This design was run with a modified .lib file in place of the original IHP SG13G2 PDK's. Gate delays, capacitances and power were changed (see the excerpt below), so these are not the results of the original IHP SG13G2. The PDK's .lef, .gds and wire RC files are unchanged.

`config.mk`:
```
export PLATFORM = ihp-sg13g2
export DESIGN_NAME = crossbar_ingress_port_flat
export DESIGN_NICKNAME = d
export VERILOG_FILES = /design/src/rtl/xbar_pkg.sv /design/src/rtl/crossbar_ingress_port_if.sv /design/src/rtl/crossbar_ingress_fifo.sv /design/src/rtl/crossbar_ingress_port.sv /design/src/flat_wrapper.sv
export SDC_FILE = /design/constraint.sdc
export NUM_CORES = 1
export LEC_CHECK = 0
export BUFFER_PORTS_ARGS = -buffer_cell sg13g2_buf_2
export CORE_MARGIN = 35
export CORE_UTILIZATION = 55
export CTS_BUF_LIST = sg13g2_buf_16
export CTS_CLUSTER_DIAMETER = 100
export DETAILED_ROUTE_END_ITERATION = 16
export HOLD_SLACK_MARGIN = 0.03
export LIB_FILES = /design/modified/sg13g2_stdcell_typ_1p20V_25C.lib
export PLACE_DENSITY = 0.82
export SLEW_MARGIN = 20
export SYNTH_ARGS = -nofsm -noshare
export SYNTH_HDL_FRONTEND = slang
export SYNTH_SLANG_ARGS = --single-unit
export TNS_END_PERCENT = 50
```
`constraint.sdc`:
```
create_clock -name clk -period 1.8 [get_ports clk]
set_input_delay 0.18 -clock clk [delete_from_list [all_inputs] [get_ports clk]]
set_output_delay 0.18 -clock clk [all_outputs]
set_load 0.05 [all_outputs]
```
`src/rtl/xbar_pkg.sv`:
```
// Shared types for the crossbar ingress agent.
// Word width, destination width, queued-word bundle and FSM states.
package xbar_pkg;

    localparam int DW    = 32;
    localparam int M     = 4;
    localparam int DESTW = $clog2(M);

    typedef struct packed {
        logic [DESTW-1:0] dest;
        logic [DW-1:0]    data;
    } xbar_word_t;

    typedef enum logic [1:0] {
        IDLE,
        REQUEST,
        STARVED
    } ingress_state_t;

endpackage

```
`src/rtl/crossbar_ingress_port_if.sv`:
```
// Upstream valid/ready bundle plus the crossbar req/grant bundle.
// slave: the ingress agent view; master: producer/crossbar view.
interface crossbar_ingress_port_if;
    import xbar_pkg::*;

    logic             in_valid;
    logic             in_ready;
    logic [DESTW-1:0] in_dest;
    logic [DW-1:0]    in_data;
    logic             req;
    logic [DESTW-1:0] dest;
    logic [DW-1:0]    data_out;
    logic             grant;

    modport slave (
        input  in_valid, in_dest, in_data, grant,
        output in_ready, req, dest, data_out
    );

    modport master (
        output in_valid, in_dest, in_data, grant,
        input  in_ready, req, dest, data_out
    );

endinterface

```
`src/rtl/crossbar_ingress_fifo.sv`:
```
// Synchronous FIFO of xbar_word_t with push/pop/flush.
// Ports: push/wr_word in, pop in, head/full/empty/count out.
module crossbar_ingress_fifo
    import xbar_pkg::*;
#(
    parameter int DEPTH = 4
) (
    input  logic                   clk,
    input  logic                   rst,
    input  logic                   flush,
    input  logic                   push,
    input  xbar_word_t             wr_word,
    input  logic                   pop,
    output xbar_word_t             head,
    output logic                   full,
    output logic                   empty,
    output logic [$clog2(DEPTH):0] count
);

    localparam int AW = $clog2(DEPTH);
    localparam logic [AW:0] ONE = {{AW{1'b0}}, 1'b1};

    xbar_word_t  mem [DEPTH];
    logic [AW:0] wr_ptr;
    logic [AW:0] rd_ptr;
    logic        do_push;
    logic        do_pop;

    // Extra wrap bit separates full from empty.
    assign empty = (wr_ptr == rd_ptr);
    assign full  = (wr_ptr[AW] != rd_ptr[AW]) &&
                   (wr_ptr[AW-1:0] == rd_ptr[AW-1:0]);
    assign count = wr_ptr - rd_ptr;
    assign head  = empty ? '0 : mem[rd_ptr[AW-1:0]];

    assign do_push = push && !full && !flush;
    assign do_pop  = pop && !empty && !flush;

    always_ff @(posedge clk) begin
        if (!rst || flush) begin
            wr_ptr <= '0;
            rd_ptr <= '0;
        end else begin
            if (do_push) wr_ptr <= wr_ptr + ONE;
            if (do_pop)  rd_ptr <= rd_ptr + ONE;
        end
    end

    always_ff @(posedge clk) begin
        if (rst && do_push) mem[wr_ptr[AW-1:0]] <= wr_word;
    end

endmodule

```
`src/rtl/crossbar_ingress_port.sv`:
```
// Ingress agent for one crossbar input: buffers words, requests.
// Ports: clk, rst (sync, low), flush, xif, starve, sent_cnt.
module crossbar_ingress_port
    import xbar_pkg::*;
#(
    parameter int DEPTH    = 4,
    parameter int MAX_WAIT = 15
) (
    input  logic                          clk,
    input  logic                          rst,
    input  logic                          flush,
    crossbar_ingress_port_if.slave        xif,
    output logic                          starve,
    output logic [15:0]                   sent_cnt
);

    localparam int CW = $clog2(DEPTH) + 1;
    localparam logic [7:0]    WMAX = 8'(MAX_WAIT);
    localparam logic [7:0]    WPRE = 8'(MAX_WAIT - 1);
    localparam logic [CW-1:0] ONE  = CW'(1);

    ingress_state_t state_q;
    ingress_state_t state_d;
    xbar_word_t     wr_word;
    xbar_word_t     head;
    logic           full;
    logic           empty;
    logic [CW-1:0]  count;
    logic [7:0]     wait_q;
    logic           push;
    logic           pop;
    logic           last;

    assign xif.in_ready = !full && !flush;
    assign push         = xif.in_valid && xif.in_ready;
    assign xif.req      = !empty;
    // Flush wins over grant: no pop, no count.
    assign pop          = xif.req && xif.grant && !flush;
    assign wr_word      = '{dest: xif.in_dest, data: xif.in_data};
    assign xif.dest     = head.dest;
    assign xif.data_out = head.data;
    assign last         = (count == ONE) && !push;
    assign starve       = (state_q == STARVED);

    crossbar_ingress_fifo #(.DEPTH(DEPTH)) u_fifo (
        .clk     (clk),
        .rst     (rst),
        .flush   (flush),
        .push    (push),
        .wr_word (wr_word),
        .pop     (pop),
        .head    (head),
        .full    (full),
        .empty   (empty),
        .count   (count)
    );

    always_ff @(posedge clk) begin
        if (!rst) begin
            state_q  <= IDLE;
            wait_q   <= '0;
            sent_cnt <= '0;
        end else begin
            state_q <= state_d;
            if (flush || pop) begin
                wait_q <= '0;
            end else if (xif.req && wait_q != WMAX) begin
                wait_q <= wait_q + 8'd1;
            end
            if (pop) sent_cnt <= sent_cnt + 16'd1;
        end
    end

    always_comb begin
        state_d = state_q;
        unique case (state_q)
            IDLE: begin
                if (push) state_d = REQUEST;
            end
            REQUEST: begin
                if (pop) begin
                    if (last) state_d = IDLE;
                end else if (wait_q == WPRE) begin
                    state_d = STARVED;
                end
            end
            STARVED: begin
                if (pop) state_d = last ? IDLE : REQUEST;
            end
            default: state_d = IDLE;
        endcase
        if (flush) state_d = IDLE;
    end

endmodule
```
`src/flat_wrapper.sv`:
```
// flat-port wrapper written by rule: the top's interface ports become plain ports
module crossbar_ingress_port_flat import xbar_pkg::*;
#(
    parameter int DEPTH    = 4,
    parameter int MAX_WAIT = 15
)
  (clk, rst, flush, starve, sent_cnt, xif_in_valid, xif_in_dest, xif_in_data, xif_grant, xif_in_ready, xif_req, xif_dest, xif_data_out);
  crossbar_ingress_port_if xif_i ();
  input  logic clk;
  input  logic rst;
  input  logic flush;
  output logic starve;
  output logic [15:0] sent_cnt;
  input wire logic [$bits(xif_i.in_valid)-1:0] xif_in_valid;
  input wire logic [$bits(xif_i.in_dest)-1:0] xif_in_dest;
  input wire logic [$bits(xif_i.in_data)-1:0] xif_in_data;
  input wire logic [$bits(xif_i.grant)-1:0] xif_grant;
  output wire logic [$bits(xif_i.in_ready)-1:0] xif_in_ready;
  output wire logic [$bits(xif_i.req)-1:0] xif_req;
  output wire logic [$bits(xif_i.dest)-1:0] xif_dest;
  output wire logic [$bits(xif_i.data_out)-1:0] xif_data_out;
  assign xif_i.in_valid = xif_in_valid;
  assign xif_i.in_dest = xif_in_dest;
  assign xif_i.in_data = xif_in_data;
  assign xif_i.grant = xif_grant;
  assign xif_in_ready = xif_i.in_ready;
  assign xif_req = xif_i.req;
  assign xif_dest = xif_i.dest;
  assign xif_data_out = xif_i.data_out;
  crossbar_ingress_port #(.DEPTH(DEPTH), .MAX_WAIT(MAX_WAIT)) u_core (.clk(clk), .rst(rst), .flush(flush), .xif(xif_i), .starve(starve), .sent_cnt(sent_cnt));
endmodule
```
`ihp-sg13g2_excerpts/config.mk`:
```
# Some lines of ihp-sg13g2/config.mk
# The design's config.mk overrides what is set with ?=.
export DONT_USE_CELLS += \
sg13g2_lgcp_1 \
sg13g2_sighold \
sg13g2_slgcp_1 \
sg13g2_dfrbp_2
export CORE_MARGIN ?= 17.5
export PLACE_DENSITY ?= 0.65
export MIN_ROUTING_LAYER    ?= Metal2
export MAX_ROUTING_LAYER    ?= Metal5
```
`ihp-sg13g2_excerpts/tech.lef`:
```
# Some lines of ihp-sg13g2/lef/sg13g2_tech.lef
LAYER Metal1
  TYPE ROUTING ;
  DIRECTION HORIZONTAL ;
  PITCH 0.42 ;
  WIDTH 0.16 ;
END Metal1
LAYER Metal2
  TYPE ROUTING ;
  DIRECTION VERTICAL ;
  PITCH 0.48 ;
  WIDTH 0.20 ;
END Metal2
LAYER Metal3
  TYPE ROUTING ;
  DIRECTION HORIZONTAL ;
  PITCH 0.42 ;
  WIDTH 0.20 ;
END Metal3
LAYER Metal4
  TYPE ROUTING ;
  DIRECTION VERTICAL ;
  PITCH 0.48 ;
  WIDTH 0.20 ;
END Metal4
LAYER Metal5
  TYPE ROUTING ;
  DIRECTION HORIZONTAL ;
  PITCH 0.42 ;
  WIDTH 0.20 ;
END Metal5
# Some lines of ihp-sg13g2/lef/sg13g2_stdcell.lef
SITE CoreSite
  CLASS CORE ;
  SIZE 0.48 BY 3.78 ;
END CoreSite
```
`ihp-sg13g2_excerpts/setRC.tcl`:
```
# Some lines of ihp-sg13g2/setRC.tcl
# kohm/um and pF/um, for estimates until the routed wires are extracted.
set_layer_rc -layer Metal2 -resistance 2.53519E-03 -capacitance 1.69121E-04
set_layer_rc -layer Metal3 -resistance 1.54329E-03 -capacitance 1.82832E-04
set_layer_rc -layer Metal4 -resistance 6.31424E-04 -capacitance 1.66454E-04
set_layer_rc -layer Metal5 -resistance 6.84051E-04 -capacitance 8.57431E-05
set_wire_rc -signal -resistance 2.07259E-03 -capacitance 1.73072E-04
set_wire_rc -clock -resistance 2.48603E-03 -capacitance 1.44812E-04
```
`ihp-sg13g2_excerpts/modified/cells.lib`:
```
/* modified .lib: these are not the original PDK's values */
/* Excerpt of the modified library that the flow read. It holds, for a selection of cell families,
   the type with the most total area after synthesis of the first run. Some cells of the worst setup
   path after layout of the first run are included. Delay tables are given for some arcs of that
   path, cut to the rows and columns near its slews and loads. Where several tables fit an arc's
   edges, the slowest sets its delay; tables that set no delay on this path are left out. The other
   tables are samples, cut to their first index points. Everything else is left out. */
/* /design/modified/sg13g2_stdcell_typ_1p20V_25C.lib (modified) */
library (sg13g2_stdcell_typ_1p20V_25C) {
  delay_model : table_lookup;
  capacitive_load_unit (1,pf);
  leakage_power_unit : "1pW";
  time_unit : "1ns";
  voltage_unit : "1V";
  nom_voltage : 1.2;
  power_lut_template (POWER_7x7ds1) {
    variable_1 : input_transition_time;
    variable_2 : total_output_net_capacitance;
  }
  lu_table_template (TIMING_DELAY_7x7ds1) {
    variable_1 : input_net_transition;
    variable_2 : total_output_net_capacitance;
  }
  power_lut_template (passive_POWER_7x1ds1) {
    variable_1 : input_transition_time;
  }
  cell (sg13g2_a21o_1) {
    area : 12.7008;
    cell_leakage_power : 207.368;
    pin (X) {
      direction : "output";
      function : "((A1*A2)+B1)";
      max_capacitance : 0.3;
      timing () {
        related_pin : "A1";
        timing_sense : positive_unate;
        timing_type : combinational;
        cell_rise (TIMING_DELAY_7x7ds1) {
          index_1 ("0.0186, 0.0966, 0.174");
          index_2 ("0.001, 0.0234");
          values ( \
            "0.110653, 0.2075", \
            "0.159801, 0.256819", \
            "0.194632, 0.293188" \
          );
        }
      }
    }
    pin (A1) {
      direction : "input";
      capacitance : 0.00192948;
    }
    pin (A2) {
      direction : "input";
      capacitance : 0.00199321;
    }
    pin (B1) {
      direction : "input";
      capacitance : 0.00186846;
    }
  }
  cell (sg13g2_and2_1) {
    area : 9.072;
    cell_leakage_power : 257.331;
    pin (X) {
      direction : "output";
      function : "(A*B)";
      max_capacitance : 0.3;
    }
    pin (A) {
      direction : "input";
      capacitance : 0.00183064;
    }
    pin (B) {
      direction : "input";
      capacitance : 0.00182601;
    }
  }
  cell (sg13g2_and4_2) {
    area : 16.3296;
    pin (X) {
      direction : "output";
      function : "(A*B*C*D)";
      max_capacitance : 0.6;
      timing () {
        related_pin : "D";
        timing_sense : positive_unate;
        timing_type : combinational;
        cell_rise (TIMING_DELAY_7x7ds1) {
          index_1 ("0.0966, 0.174");
          index_2 ("0.0468, 0.078");
          values ( \
            "0.295924, 0.343739", \
            "0.318436, 0.366087" \
          );
        }
      }
    }
    pin (A) {
      direction : "input";
      capacitance : 0.00170904;
    }
    pin (B) {
      direction : "input";
      capacitance : 0.00179466;
    }
    pin (C) {
      direction : "input";
      capacitance : 0.00179308;
    }
    pin (D) {
      direction : "input";
      capacitance : 0.00179791;
    }
  }
  cell (sg13g2_buf_16) {
    area : 45.36;
    cell_leakage_power : 1343.83;
    pin (X) {
      direction : "output";
      function : "A";
      max_capacitance : 4.8;
      internal_power () {
        related_pin : "A";
        rise_power (POWER_7x7ds1) {
          index_1 ("0.0186, 0.0966");
          index_2 ("0.001, 0.3744, 0.624");
          values ( \
            "0.0937568, 0.104336, 0.105041", \
            "0.0922825, 0.0996252, 0.102062" \
          );
        }
      }
    }
    pin (A) {
      direction : "input";
      capacitance : 0.0158564;
    }
  }
  cell (sg13g2_buf_8) {
    area : 23.5872;
    pin (X) {
      direction : "output";
      function : "A";
      max_capacitance : 2.4;
      timing () {
        related_pin : "A";
        timing_sense : positive_unate;
        timing_type : combinational;
        cell_rise (TIMING_DELAY_7x7ds1) {
          index_1 ("0.0186, 0.0966, 0.174");
          index_2 ("0.001, 0.1872");
          values ( \
            "0.0653684, 0.150592", \
            "0.109604, 0.196203", \
            "0.138383, 0.22728" \
          );
        }
      }
    }
    pin (A) {
      direction : "input";
      capacitance : 0.00796618;
    }
  }
  cell (sg13g2_dfrbpq_1) {
    area : 48.9888;
    cell_leakage_power : 673.881;
    pin (Q) {
      direction : "output";
      function : "IQ";
      max_capacitance : 0.3;
      timing () {
        related_pin : "CLK";
        timing_sense : non_unate;
        timing_type : rising_edge;
        cell_rise (TIMING_DELAY_7x7ds1) {
          index_1 ("0.0186, 0.0966");
          index_2 ("0.001, 0.0234");
          values ( \
            "0.192264, 0.272514", \
            "0.238476, 0.319433" \
          );
        }
      }
    }
    pin (CLK) {
      direction : "input";
      capacitance : 0.00238192;
      internal_power () {
        rise_power (passive_POWER_7x1ds1) {
          index_1 ("0.0186, 0.0966");
          values ( \
            "0.0164597, 0.0158841" \
          );
        }
      }
    }
    pin (D) {
      direction : "input";
      capacitance : 0.00122087;
    }
    pin (RESET_B) {
      direction : "input";
      capacitance : 0.00437453;
    }
    ff (IQ,IQN) {
      clear : "RESET_B'";
      clocked_on : "CLK";
      next_state : "D";
    }
  }
  cell (sg13g2_inv_1) {
    area : 5.4432;
    cell_leakage_power : 56.7029;
    pin (Y) {
      direction : "output";
      function : "!(A)";
      max_capacitance : 0.3;
      timing () {
        related_pin : "A";
        timing_sense : negative_unate;
        timing_type : combinational;
        cell_rise (TIMING_DELAY_7x7ds1) {
          index_1 ("0.0186, 0.0966, 0.174");
          index_2 ("0.001, 0.0234");
          values ( \
            "0.0275567, 0.113762", \
            "0.0533768, 0.170688", \
            "0.0662755, 0.21578" \
          );
        }
      }
    }
    pin (A) {
      direction : "input";
      capacitance : 0.00260938;
    }
  }
  cell (sg13g2_mux2_1) {
    area : 18.144;
    cell_leakage_power : 463.117;
    pin (X) {
      direction : "output";
      function : "(!S*A0)+(S*A1)";
      max_capacitance : 0.3;
      timing () {
        related_pin : "S";
        timing_sense : negative_unate;
        timing_type : combinational;
        when : "(A0 * !A1)";
        cell_fall (TIMING_DELAY_7x7ds1) {
          index_1 ("0.0186, 0.0966");
          index_2 ("0.001, 0.0234");
          values ( \
            "0.178803, 0.264042", \
            "0.22187, 0.307016" \
          );
        }
      }
      internal_power () {
        related_pin : "S";
        rise_power (POWER_7x7ds1) {
          index_1 ("0.0186, 0.0966, 0.174");
          index_2 ("0.001, 0.0234");
          values ( \
            "0.0131613, 0.0137132", \
            "0.0130289, 0.0135528", \
            "0.0129836, 0.0134049" \
          );
        }
      }
    }
    pin (A0) {
      direction : "input";
      capacitance : 0.00230786;
    }
    pin (A1) {
      direction : "input";
      capacitance : 0.00239423;
    }
    pin (S) {
      direction : "input";
      capacitance : 0.00419176;
    }
  }
  cell (sg13g2_nand4_1) {
    area : 10.8864;
    cell_leakage_power : 130.948;
    pin (Y) {
      direction : "output";
      function : "!(A*B*C*D)";
      max_capacitance : 0.3;
      timing () {
        related_pin : "A";
        timing_sense : negative_unate;
        timing_type : combinational;
        cell_rise (TIMING_DELAY_7x7ds1) {
          index_1 ("0.0186, 0.0966");
          index_2 ("0.001, 0.0234");
          values ( \
            "0.0239839, 0.0798621", \
            "0.0462223, 0.117918" \
          );
        }
      }
    }
    pin (A) {
      direction : "input";
      capacitance : 0.00246909;
    }
    pin (B) {
      direction : "input";
      capacitance : 0.00258889;
    }
    pin (C) {
      direction : "input";
      capacitance : 0.002605;
    }
    pin (D) {
      direction : "input";
      capacitance : 0.00257943;
    }
  }
  cell (sg13g2_nor2_1) {
    area : 7.2576;
    cell_leakage_power : 101.167;
    pin (Y) {
      direction : "output";
      function : "!(A+B)";
      max_capacitance : 0.3;
    }
    pin (A) {
      direction : "input";
      capacitance : 0.00200685;
    }
    pin (B) {
      direction : "input";
      capacitance : 0.00192658;
    }
  }
  cell (sg13g2_nor2_2) {
    area : 10.8864;
    pin (Y) {
      direction : "output";
      function : "!(A+B)";
      max_capacitance : 0.3;
      timing () {
        related_pin : "A";
        timing_sense : negative_unate;
        timing_type : combinational;
        cell_rise (TIMING_DELAY_7x7ds1) {
          index_1 ("0.0186, 0.0966");
          index_2 ("0.001, 0.0234, 0.039");
          values ( \
            "0.0547585, 0.147622, 0.210668", \
            "0.0871921, 0.190288, 0.254441" \
          );
        }
      }
    }
    pin (A) {
      direction : "input";
      capacitance : 0.00383019;
    }
    pin (B) {
      direction : "input";
      capacitance : 0.00369885;
    }
  }
  cell (sg13g2_nor3_2) {
    area : 16.3296;
    pin (Y) {
      direction : "output";
      function : "!(A+B+C)";
      max_capacitance : 0.6;
      timing () {
        related_pin : "A";
        timing_sense : negative_unate;
        timing_type : combinational;
        cell_fall (TIMING_DELAY_7x7ds1) {
          index_1 ("0.174, 0.3294");
          index_2 ("0.001, 0.0468, 0.078");
          values ( \
            "0.103354, 0.229237, 0.288918", \
            "0.137323, 0.306966, 0.381843" \
          );
        }
      }
    }
    pin (A) {
      direction : "input";
      capacitance : 0.0038014;
    }
    pin (B) {
      direction : "input";
      capacitance : 0.00379619;
    }
    pin (C) {
      direction : "input";
      capacitance : 0.00367742;
    }
  }
  cell (sg13g2_o21ai_1) {
    area : 9.072;
    cell_leakage_power : 121.574;
    pin (Y) {
      direction : "output";
      function : "!((A1+A2)*B1)";
      max_capacitance : 0.3;
      timing () {
        related_pin : "A1";
        timing_sense : negative_unate;
        timing_type : combinational;
        cell_rise (TIMING_DELAY_7x7ds1) {
          index_1 ("0.0186, 0.0966");
          index_2 ("0.001, 0.0234");
          values ( \
            "0.0969202, 0.324259", \
            "0.138255, 0.371246" \
          );
        }
      }
    }
    pin (A1) {
      direction : "input";
      capacitance : 0.0030344;
    }
    pin (A2) {
      direction : "input";
      capacitance : 0.00300654;
    }
    pin (B1) {
      direction : "input";
      capacitance : 0.00288867;
    }
  }
  cell (sg13g2_or3_1) {
    area : 12.7008;
    cell_leakage_power : 198.734;
    pin (X) {
      direction : "output";
      function : "(A+B+C)";
      max_capacitance : 0.3;
      timing () {
        related_pin : "A";
        timing_sense : positive_unate;
        timing_type : combinational;
        cell_rise (TIMING_DELAY_7x7ds1) {
          index_1 ("0.0186, 0.0966, 0.174");
          index_2 ("0.001, 0.0234, 0.039");
          values ( \
            "0.0664931, 0.136163, 0.181184", \
            "0.108605, 0.178681, 0.223661", \
            "0.137236, 0.208437, 0.253378" \
          );
        }
      }
    }
    pin (A) {
      direction : "input";
      capacitance : 0.00210133;
    }
    pin (B) {
      direction : "input";
      capacitance : 0.00204738;
    }
    pin (C) {
      direction : "input";
      capacitance : 0.00194649;
    }
  }
  cell (sg13g2_tiehi) {
    area : 7.2576;
    cell_leakage_power : 62.1307;
    pin (L_HI) {
      direction : "output";
      function : "1";
    }
  }
  cell (sg13g2_xnor2_1) {
    area : 14.5152;
    cell_leakage_power : 223.982;
    pin (Y) {
      direction : "output";
      function : "!(A^B)";
      max_capacitance : 0.3;
      timing () {
        related_pin : "B";
        timing_sense : non_unate;
        timing_type : combinational;
        cell_rise (TIMING_DELAY_7x7ds1) {
          index_1 ("0.0966, 0.174");
          index_2 ("0.001, 0.0234");
          values ( \
            "0.0852462, 0.244332", \
            "0.105301, 0.283062" \
          );
        }
      }
    }
    pin (A) {
      direction : "input";
      capacitance : 0.00556557;
    }
    pin (B) {
      direction : "input";
      capacitance : 0.00503743;
    }
  }
}
```
Results with the modified .lib:
Use of the excerpt's cells after synthesis of the first run --
Cells by type:
- dfrbpq_1 | count 170, area 8328.1 um^2
- mux2_1 | count 138, area 2503.9 um^2
- buf_16 | count 15, area 680.4 um^2
- and2_1 | count 56, area 508.0 um^2
- xnor2_1 | count 15, area 217.7 um^2
- nand4_1 | count 15, area 163.3 um^2
- nor2_1 | count 20, area 145.2 um^2
- buf_8 | count 3, area 70.8 um^2
- inv_1 | count 10, area 54.4 um^2
- and4_2 | count 3, area 49.0 um^2
- o21ai_1 | count 3, area 27.2 um^2
- a21o_1 | count 2, area 25.4 um^2
- nor3_2 | count 1, area 16.3 um^2
- or3_1 | count 1, area 12.7 um^2
- nor2_2 | count 1, area 10.9 um^2
- tiehi | count 1, area 7.3 um^2
- types not in the excerpt (17) | count 121, area 2197.2 um^2
- total | count 575, area 15017.8 um^2

Cell delays on the worst setup path of the routed design of the first run --
With extracted wires. A load is pins plus wire; the timer also models wire resistance, so a delay can differ from the table's value at that load.
Launch: path type register -> register, clock arrival at the launching flip-flop 0.3293 ns
Arcs:
- dfrbpq_1 | arc CLK->Q, transitions rise->rise, input wire delay 0.0000 ns, input transition 0.0232 ns, fanout 2, load 0.0175 pF, arc delay 0.2539 ns
- xnor2_1 | arc B->Y, transitions rise->rise, input wire delay 0.0003 ns, input transition 0.0970 ns, fanout 3, load 0.0175 pF, arc delay 0.2022 ns
- nor3_2 | arc A->Y, transitions rise->fall, input wire delay 0.0001 ns, input transition 0.1951 ns, fanout 3, load 0.0127 pF, arc delay 0.1416 ns
- nor2_2 | arc A->Y, transitions fall->rise, input wire delay 0.0001 ns, input transition 0.0916 ns, fanout 7, load 0.0250 pF, arc delay 0.1939 ns
- and4_2 | arc D->X, transitions rise->rise, input wire delay 0.0002 ns, input transition 0.1674 ns, fanout 8, load 0.0480 pF, arc delay 0.3178 ns
- buf_8 | arc A->X, transitions rise->rise, input wire delay 0.0012 ns, input transition 0.1264 ns, fanout 7, load 0.0462 pF, arc delay 0.1416 ns
- buf_1 | arc A->X, transitions rise->rise, input wire delay 0.0011 ns, input transition 0.0460 ns, fanout 3, load 0.0181 pF, arc delay 0.1304 ns
- mux2_1 | arc S->X, transitions rise->fall, input wire delay 0.0003 ns, input transition 0.0954 ns, fanout 1, load 0.0035 pF, arc delay 0.2308 ns
At the end point: data arrival time 1.9448 ns, required time 1.9862 ns, setup slack 0.0413 ns

Results with the modified .lib:
==> metrics, run 1 <==
Overflow after GRT 0; Clock Pin Slew Worst Setup and Hold Paths approximately 0.02 ns; share of post-route cells with drive strength above 1 0.208; hpwl dp a little over 20 mm; Wirelength per Cell about 31 um; Crit path arrival time 1.94 ns; area of the die approximately 55,000 um^2; pins over their fanout limit 1; Clock Path Buffers 3; P per Cell Area 809 nW/um^2; status complete, but fails checks; CP Class reg2reg; Starting DRT DRC Count roughly 170; global-route wire length before repair 42.1 mm; Netlist cell types 33; Tmin final 1.76 ns; final hold vios 0; CP endpoint kind flip-flop; Main synth FF type dfrbpq_1; wire length on Metal3 between 10 and 15 mm; die height approximately 240 um; DRT antenna net count 0; Rows 42; Post-Syn Area about 15,000 um^2; PortBufs 91; die width ~240 um; CTS Buf Count between 40 and 50; Final Worst Setup Slack a little over 0.04 ns; synth warn 1; Synth Instances roughly 580; Fmax 569 MHz; sequential area share after synthesis 0.555; DRT Metal2 WL ~16 mm; Setup Viol. Count Final 0; HP Class in2reg; Detail Route Metal4 WL between 400 and 500 um; Final period util 0.977; total track usage 0.0670; initial antenna violation count 0; router iterations before antenna repair 4; max-cap viol count 0; clock sink count 170; drc violations 0; Vias/cell approximately 5.7; Final Skew roughly 0.0096 ns; Slew Limit Fails 0; Worst-Skew Late Latency roughly 0.34 ns; utilization after layout 0.730; Antenna diodes 0; DR vias a little over 5,000; maximum fanout along the worst path 8; CTS H-tree lvls 5; average size of a mapped cell 26.1 um^2; CTS tree done; CTS Root Cell buf_16; CORE AREA about 26,000 um^2; Synth-to-Final Area Change 27.4%; Placed Cells ~840; CP required approximately 2 ns; Final Wtd Congestion roughly 0.52; number of global-route vias before repair 5,665; fin nets around 940; Hold-fix buffers, CTS 0; VDD IR-drop max 5080 uV; Lkg Pwr 715 nW; io pins 92; Max-Slew Margin vs Limit 0.865; failing checks fanout limit; Worst Tran Pin Value 0.339 ns; Setup WS pre-CTS -0.0183 ns; tap cells 0; Setup crit start kind flip-flop; largest net degree at the start of global routing 17; fin cells slightly above 900; register bit count reported by yosys 170; starting density of the core 0.573; WL final between 20 and 30 mm
-- final cells by class --
class | count | area (um^2)
flip-flops and latches | 170 | 8330
tie cells | 170 | 1230
clock buffers | 49 | 2220
clock inverters | 10 | 54.4
inverters | 10 | 54.4
multi-input cells | 351 | 5670
repair buffers | 148 | 1570
fillers | 1007 | 7080
-- synthesized netlist by cell type (7+ instances only) --
| cell type | n | area (um^2) |
|---|---|---|
| nor3_1 | 7 | 63.5 |
| mux4_1 | 34 | 1300 |
| dfrbpq_1 | 170 | 8330 |
| nor2_1 | 20 | 145 |
| and2_1 | 56 | 508 |
| inv_1 | 10 | 54.4 |
| xnor2_1 | 15 | 218 |
| mux2_1 | 138 | 2500 |
| xor2_1 | 10 | 145 |
| nand4_1 | 15 | 163 |
| buf_2 | 8 | 72.6 |
| nand3_1 | 7 | 63.5 |
| buf_16 | 15 | 680 |
| nor2b_1 | 10 | 90.7 |
| buf_1 | 15 | 109 |
| nand2_1 | 8 | 58.1 |
-- state kept, by name, summed over array words and instances, names as in the netlist, named ones only --
register	count
u_core.sent_cnt	16
u_core.u_fifo.mem	136
u_core.wait_q	8
u_core.u_fifo.rd_ptr	3
u_core.state_q	2
u_core.u_fifo.wr_ptr	3
-- worst paths after layout --
kind | from | depth (start not counted) | slack (ns) | endpoint
hold / removal | rst | 2 | 0.09 | u_core.sent_cnt[0]
hold reg to reg | u_core.u_fifo.mem[2][7] | 1 | 0.39 | u_core.u_fifo.mem[2][7]
setup reg to reg | u_core.u_fifo.rd_ptr[2] | 7 | 0.04 | u_core.u_fifo.mem[1][20]
setup / recovery | u_core.u_fifo.rd_ptr[2] | 7 | 0.04 | u_core.u_fifo.mem[1][20]
-- layout by cell type, fill, tap and decap left out --
master / synthesis / routed
mux2_1: 138 / 138
and4_2: 3 / 4
nor2_1: 20 / 20
o21ai_1: 3 / 3
nand4_1: 15 / 15
buf_8: 3 / 8
xnor2_1: 15 / 15
nand2_1: 8 / 8
mux4_1: 34 / 34
buf_2: 8 / 91
nor3_2: 1 / 1
nor2b_1: 10 / 10
nor3_1: 7 / 7
dfrbpq_2: 0 / 2
a21oi_1: 2 / 2
or3_1: 1 / 1
buf_16: 15 / 49
or2_1: 1 / 1
xor2_1: 10 / 10
mux2_2: 6 / 6
inv_1: 10 / 20
buf_4: 2 / 27
and4_1: 2 / 1
nand3_1: 7 / 7
nor2_2: 1 / 1
a221oi_1: 1 / 1
tiehi: 1 / 170
dfrbpq_1: 170 / 168
and2_1: 56 / 56
buf_1: 15 / 22
nand3b_1: 1 / 1
nor4_1: 2 / 2
nand2b_1: 5 / 5
a21o_1: 2 / 2
-- per-layer routing --
metal,vias to the layer above,global-route usage,part of all wire
Metal1,2704,-,-
Metal2,2385,0.172,0.57
Metal3,67,0.103,0.41
Metal4,0,0,0.015
Metal5,-,0,0
-- metrics by stage --
stage / instance area [um^2] / power (W) / hold WS, ns / TNS, ns
floorplan: 16200 / 0.00894 / 0.344 / 0
global placement: 16600 / 0.00909 / 0.378 / 0
detailed placement: 16600 / 0.00911 / 0.388 / -0.0229
CTS: 18900 / 0.0155 / 0.0619 / -0.182
global route: 19100 / 0.0158 / 0.0674 / -0.346
finish: 19100 / 0.0155 / 0.0860 / 0
-- cells by family after synthesis --
kind of cell    share of synthesized area
mux                                 0.261
flops                               0.555
simple gates                       0.0865
buf+inv                            0.0677
xor+xnor                           0.0242
compound gates                    0.00568
other cells                      0.000483
-- worst max-delay path, cell delays in order, from the launching register on --
cell	delay, ns
dfrbpq_1	0.25
xnor2_1	0.20
nor3_2	0.14
nor2_2	0.19
and4_2	0.32
buf_8	0.14
buf_1	0.13
mux2_1	0.23
-- what timing repair did --
item / CTS / global route
setup endpoints to repair: 59 / 70
resized for setup: 20 / 28
setup buffers: 2 / 5
pin swaps: 1 / 3
-- where the power goes --
group / internal, W / switching [W]
logic: 0.000502 / 0.000254
clock network: 0.00505 / 0.00134
registers: 0.00823 / 0.000104
(Power assumes the default switching activity.)
==> run 2, diff against run 1 <==
==> constraint.sdc (replaced) <==
create_clock -name clk -period 1.8 [get_ports clk]
set_input_delay 0.09 -clock clk [delete_from_list [all_inputs] [get_ports clk]]
set_output_delay 0.09 -clock clk [all_outputs]
set_load 0.05 [all_outputs]
Results with the modified .lib:
==> run 2 against run 1 <==
Effect of this change: highest routed layer unchanged; total power is 0.33% higher; final area increased by 3.0%; hold slack worse by 0.035 ns; global-route usage increased by 0.061 points; largest power group unchanged; clock skew fell by 0.0062 ns; critical path type unchanged; the flow still finishes with violations (fanout limit).
==> metrics, run 2 (same netlist as run 1, synthesis figures left out) <==
status complete, but fails checks; failing checks fanout limit; router iterations before antenna repair 4 (unchanged); Starting DRT DRC Count 228 (+35%); io pins 92 (unchanged); CTS Root Cell buf_16; Final Worst Setup Slack 0.0533 ns (+0.0119 ns); Worst Tran Pin Value 0.396 ns (+0.0573 ns); CP endpoint kind flip-flop; R2R depth 6 (-1); Setup Viol. Count Final 0 (unchanged); maximum fanout along the worst path 8 (unchanged); Worst-Skew Late Latency 0.33 ns (about the same); VDD IR-drop max 6440 uV (+27%); Buf/Inv on CP 1 (-1); CORE AREA 26,200 um^2 (unchanged); Detail Route Metal4 WL 368 um (-10%); Critical R2R Launch u_core.u_fifo.rd_ptr[1]; Setup crit start kind flip-flop; die width 235 um (unchanged); Final Skew 0.00333 ns (-0.00623 ns); RR Endpoint u_core.u_fifo.mem[0][11]; tap cells 0 (unchanged); CP delay by family, top simple AND/OR/NAND/NOR gates; min-delay src xif_in_data[1]; highest routed metal layer Metal4; Final period util 0.970 (-0.00663); CTS Buf Count 49 (unchanged); PortBufs 91 (unchanged); Fmax 572 MHz (+0.68%); share of post-route cells with drive strength above 1 0.191 (-0.0174); Synth-to-Final Area Change 31.2%; number of global-route vias before repair 5,907 (+4.3%); Lkg Pwr 699 nW (-2.3%); critical path's slowest cell and4_2; P per Cell Area 788 nW/um^2 (-2.6%); Max-Slew Margin vs Limit 0.842 (-0.0229); CP required 1.98 ns (about the same); Overflow after GRT 0 (unchanged); CP peak stage delay 0.34 ns (+0.02 ns); worst hold stages 2 (unchanged); final hold vios 0 (unchanged); die height 235 um (unchanged); Cell Chain, Critical Path xor2_1 > nor3_2 > nor2_2 > and4_2 > buf_1 > mux2_1; area of the die 55,300 um^2 (unchanged); largest net degree at the start of global routing 17 (unchanged); Clock Path Buffers 3 (unchanged); Final Wtd Congestion 0.517 (-0.63%); drc violations 0 (unchanged); Wirelength per Cell 29.8 um (-3.8%); Rows 42 (unchanged); CTS H-tree lvls 5 (unchanged); Tmin final 1.75 ns (-0.0119 ns); starting density of the core 0.573 (unchanged); Setup WS pre-CTS 0.0270 ns (+0.0453 ns); max-cap viol count 0 (unchanged); total track usage 0.0676 (+0.000608); Vias/cell 5.66 (-0.31%); WHS Endpoint u_core.u_fifo.mem[0][1]; Crit path arrival time 1.93 ns (about the same); DRT Metal2 WL 16.5 mm (+2.2%); Filler cells 920 (-8.6%); WL final 28.2 mm (+0.51%); Largest register FFs 136 (unchanged); clock sink count 170 (unchanged); fin nets 980 (+4.4%); FF-to-FF setup slack 0.05 ns (about the same); DR vias 5,372 (+4.2%); commonest non-fill, non-tap cell in the layout tiehi; global-route wire length before repair 42.6 mm (+1.3%); initial antenna violation count 0 (unchanged); DRT antenna net count 0 (unchanged); wire length on Metal3 11.4 mm (-1.6%); Slew Limit Fails 0 (unchanged); CTS tree done; hpwl dp 20.0 mm (-1.7%); pins over their fanout limit 1 (unchanged); utilization after layout 0.752 (+0.0219); CP Class reg2reg; Antenna diodes 0 (unchanged); HP Class in2reg; Clock Pin Slew Worst Setup and Hold Paths 0.02 ns (about the same); commonest non-fill, non-tap cells in the layout tiehi, dfrbpq_1, mux2_1
-- run 2: worst max-delay path by stage --
stage / end / slack [ns] / from / cells after the start
4_1_cts: xif_data_out[2] / 0.0007 / u_core.u_fifo.rd_ptr[1] / 8
2_1_floorplan: u_core.sent_cnt[15] / 0.18 / u_core.sent_cnt[0] / 7
3_3_place_gp: u_core.u_fifo.mem[2][20] / 0.11 / u_core.u_fifo.rd_ptr[2] / 7
3_5_place_dp: u_core.u_fifo.mem[0][18] / 0.03 / u_core.u_fifo.rd_ptr[2] / 6
6_report: u_core.u_fifo.mem[0][11] / 0.05 / u_core.u_fifo.rd_ptr[1] / 6
5_1_grt: xif_data_out[12] / -0.003 / u_core.u_fifo.rd_ptr[1] / 8
-- run 2: layer usage --
layer | track usage | up-vias
Metal2 | 0.178 | 2532
Metal4 | 0.000549 | 0
Metal1 | - | 2787
Metal3 | 0.100 | 53
Metal5 | 0 | -
-- run 2: power by group --
group / switching (W) / internal [W]
clock: 0.00134 / 0.00505
combinational: 0.000262 / 0.000548
sequential: 0.000107 / 0.00823
total: 0.00171 / 0.0138
-- run 2: worst reg2reg max path, stage delays in order, from the launching register on --
cell and delay [ns]:
dfrbpq_1 0.26, xor2_1 0.19, nor3_2 0.12, nor2_2 0.17, and4_2 0.34, buf_1 0.24
mux2_1 0.28
-- run 2: through the flow --
step	setup TNS, ns	power [W]	instances	hold slack (ns)	instance area (um^2)
6_report	0	0.0155	949	0.0511	19700
5_1_grt	-0.00434	0.0158	949	0.0334	19700
4_1_cts	0	0.0155	939	0.0331	19500
3_5_place_dp	0	0.00911	846	0.358	16600
3_3_place_gp	0	0.00908	846	0.355	16600
2_1_floorplan	0	0.00894	744	0.254	16200
-- run 2: layout make-up --
cell class | instances | area (um^2) | share of cell area
sequential | 170 | 8330 | 0.423
timing repair buffer | 189 | 2140 | 0.109
inverter | 10 | 54.4 | 0.00276
tie | 170 | 1230 | 0.0626
multi-input combinational | 351 | 5670 | 0.288
clock buffer | 49 | 2220 | 0.113
clock inverter | 10 | 54.4 | 0.00276
-- run 2: repair_timing --
item / CTS / global route
hold buffers: 33 / 0
setup endpoints to repair: 33 / 114
setup buffers: 1 / 10
gates cloned: 0 / 0
pin swaps: 0 / 5
resized for setup: 13 / 21
endpoints found under the hold margin: 119 / 0
==> run 3, diff against run 2 <==
--- a/config.mk
+++ b/config.mk
@@ -7,12 +7,13 @@
 export LEC_CHECK = 0
 export BUFFER_PORTS_ARGS = -buffer_cell sg13g2_buf_2
 export CORE_MARGIN = 35
-export CORE_UTILIZATION = 55
+export CORE_UTILIZATION = 53
 export CTS_BUF_LIST = sg13g2_buf_16
 export CTS_CLUSTER_DIAMETER = 100
 export DETAILED_ROUTE_END_ITERATION = 16
 export HOLD_SLACK_MARGIN = 0.03
 export LIB_FILES = /design/modified/sg13g2_stdcell_typ_1p20V_25C.lib
+export MAX_ROUTING_LAYER = Metal4
 export PLACE_DENSITY = 0.82
 export SLEW_MARGIN = 20
 export SYNTH_ARGS = -nofsm -noshare
==> constraint.sdc (replaced) <==
create_clock -name clk -period 1.5 [get_ports clk]
set_input_delay 0.075 -clock clk [delete_from_list [all_inputs] [get_ports clk]]
set_output_delay 0.075 -clock clk [all_outputs]
set_load 0.05 [all_outputs]
Results with the modified .lib:
==> run 3 against run 2 <==
Effect of this change: the run ends with fanout limit, setup timing unresolved; core utilization rose by 2.1 points; maximum frequency rose by 1.0%; combinational power rose by 41%; final cell count rose by 3.6%; first-iteration DRC count rose by 19%; hold slack improved by 0.021 ns; clock power rose by 21%; non-clock buffer count rose by 32; total power rose by 21%; sequential power rose by 20%; sequential share of layout area fell by 2.7 points; die area rose by 2.6%; largest power group unchanged.
==> metrics, run 3 (same netlist as run 1, synthesis figures left out) <==
status complete, but fails checks; failing checks fanout limit, setup timing; die height 238 um (+1.3%); RSZ-0062 raised after global routing true; Wirelength per Cell 31.8 um (+6.8%); Setup WS pre-CTS -0.286 ns (-0.313 ns); router iterations before antenna repair 4 (unchanged); R2R depth 7 (+1); Filler cells 930 (+1.1%); Worst-Skew Late Latency 0.33 ns (about the same); Clock Pin Slew Worst Setup and Hold Paths 0.03 ns (about the same); CORE AREA 27,300 um^2 (+4.2%); RR Endpoint u_core.u_fifo.mem[0][29]; HP Class in2reg; initial antenna violation count 0 (unchanged); Antenna diodes 0 (unchanged); Crit path arrival time 1.90 ns (-0.03 ns); Critical R2R Launch u_core.u_fifo.rd_ptr[2]; P per Cell Area 894 nW/um^2 (+13%); Vias/cell 5.70 (+0.71%); share of post-route cells with drive strength above 1 0.248 (+0.0575); critical path startpoint u_core.u_fifo.rd_ptr[2]; tap cells 0 (unchanged); Final Wtd Congestion 0.650 (+26%); Largest register FFs 136 (unchanged); Fmax 578 MHz (+1.0%); Slew Limit Fails 0 (unchanged); maximum fanout along the worst path 8 (unchanged); Clock Path Buffers 3 (unchanged); Final period util 1.15 (+0.182); Setup crit start kind flip-flop; critical path's slowest cell and4_2; drc violations 0 (unchanged); FF-to-FF setup slack -0.23 ns (-0.28 ns); CTS tree done; pins over their fanout limit 1 (unchanged); commonest non-fill, non-tap cells in the layout tiehi, dfrbpq_1, mux2_1; max-cap viol count 0 (unchanged); CP Class reg2reg; total track usage 0.0914 (+0.0237); fin nets 1,012 (+3.3%); Starting DRT DRC Count 272 (+19%); die width 238 um (+1.3%); hpwl dp 20.4 mm (+1.7%); starting density of the core 0.550 (-0.0229); worst hold stages 4 (+2); Worst Tran Pin Value 0.388 ns (-0.00832 ns); Overflow after GRT 0 (unchanged); CP peak stage delay 0.33 ns (about the same); Setup Viol. Count Final 189 (+189); CP endpoint kind flip-flop; CP required 1.67 ns (-0.31 ns); commonest non-fill, non-tap cell in the layout tiehi; Max-Slew Margin vs Limit 0.845 (+0.00332); hold slack 0.0718 ns (+0.0207 ns); area of the die 56,800 um^2 (+2.6%); largest net degree at the start of global routing 17 (unchanged); utilization after layout 0.773 (+0.0212); VDD IR-drop max 10,600 uV (+64%); WL final 31.2 mm (+11%); Lkg Pwr 718 nW (+2.8%); Rows 43 (+2.4%); Synth-to-Final Area Change 40.5%; io pins 92 (unchanged); CTS Buf Count 49 (unchanged); CP delay by family, top simple AND/OR/NAND/NOR gates; clock sink count 170 (unchanged); PortBufs 91 (unchanged); Final Skew 0.00377 ns (+0.000442 ns); Buf/Inv on CP 2 (+1); number of global-route vias before repair 5,910 (+0.051%); Final Worst Setup Slack -0.229 ns (-0.282 ns); DRT antenna net count 0 (unchanged); global-route wire length before repair 43.8 mm (+2.8%); CTS Root Cell buf_16; WHS Endpoint u_core.state_q[0]; CTS H-tree lvls 5 (unchanged); Cell Chain, Critical Path xnor2_1 > buf_1 > nor3_2 > nor2_2 > and4_2 > buf_2 > mux2_1; final hold vios 0 (unchanged); min-delay src flush; Tmin final 1.73 ns (-0.0176 ns); TNS Setup -20.43 ns (-20.43 ns); DR vias 5,604 (+4.3%)
[run 3: cell types whose count changed in the layout (fill, tap and decap cells not counted), sizes merged]
cell	before	now
buf	205	236
inv	20	22
dlygate4sd3	33	34
[run 3: worst max-delay path by stage]
stage                                to  slack (ns)  depth (start not counted)
5_1_grt        u_core.u_fifo.mem[0][29]       -0.29                          7
3_5_place_dp   u_core.u_fifo.mem[2][32]       -0.29                          8
4_1_cts                xif_data_out[16]       -0.10                          7
2_1_floorplan       u_core.sent_cnt[15]        0.04                          7
3_3_place_gp           xif_data_out[17]      -0.003                          7
6_report       u_core.u_fifo.mem[0][29]       -0.23                          7
[run 3: report_power, final]
| part | total, W | switching [W] | internal, W |
|---|---|---|---|
| Sequential | 0.0100 | 0.000141 | 0.00988 |
| Combinational | 0.00114 | 0.000349 | 0.000791 |
| Clock | 0.00771 | 0.00164 | 0.00606 |
[run 3: repair_timing]
action / in CTS / in global routing
resized for setup: 74 / 98
pin swaps: 5 / 21
setup endpoints to repair: 104 / 178
endpoints found under the hold margin: 129 / 0
hold buffers: 34 / 0
setup buffers: 14 / 22
[run 3: worst register-to-register path, stage delays in order, from the launching register on]
cell and delay, ns:
dfrbpq_2 0.23, xnor2_1 0.17, buf_1 0.15, nor3_2 0.07, nor2_2 0.15, and4_2 0.33
buf_2 0.20, mux2_1 0.27
[run 3: final cells by class]
class	instances	area, um^2	share of cell area
sequential	170	8350	0.395
multi-input combinational	351	5760	0.273
timing repair buffer	221	3420	0.162
clock buffer	49	2220	0.105
tie	170	1230	0.0585
clock inverter	12	65.3	0.00309
inverter	10	54.4	0.00258
[run 3: per-layer routing]
| metal | vias up | wire (um) | track usage |
|---|---|---|---|
| Metal3 | 117 | 11900 | 0.0959 |
| Metal5 | - | 0 | - |
| Metal4 | 0 | 982 | 0.00142 |
| Metal1 | 2861 | - | - |
| Metal2 | 2626 | 18400 | 0.176 |
[run 3: stage by stage]
step	instances	area [um^2]	power [W]
floorplan	744	16300	0.0107
detailed placement	855	16800	0.0109
finish	983	21100	0.0189
CTS	964	20200	0.0187
global route	983	21100	0.0192
global placement	854	16800	0.0109
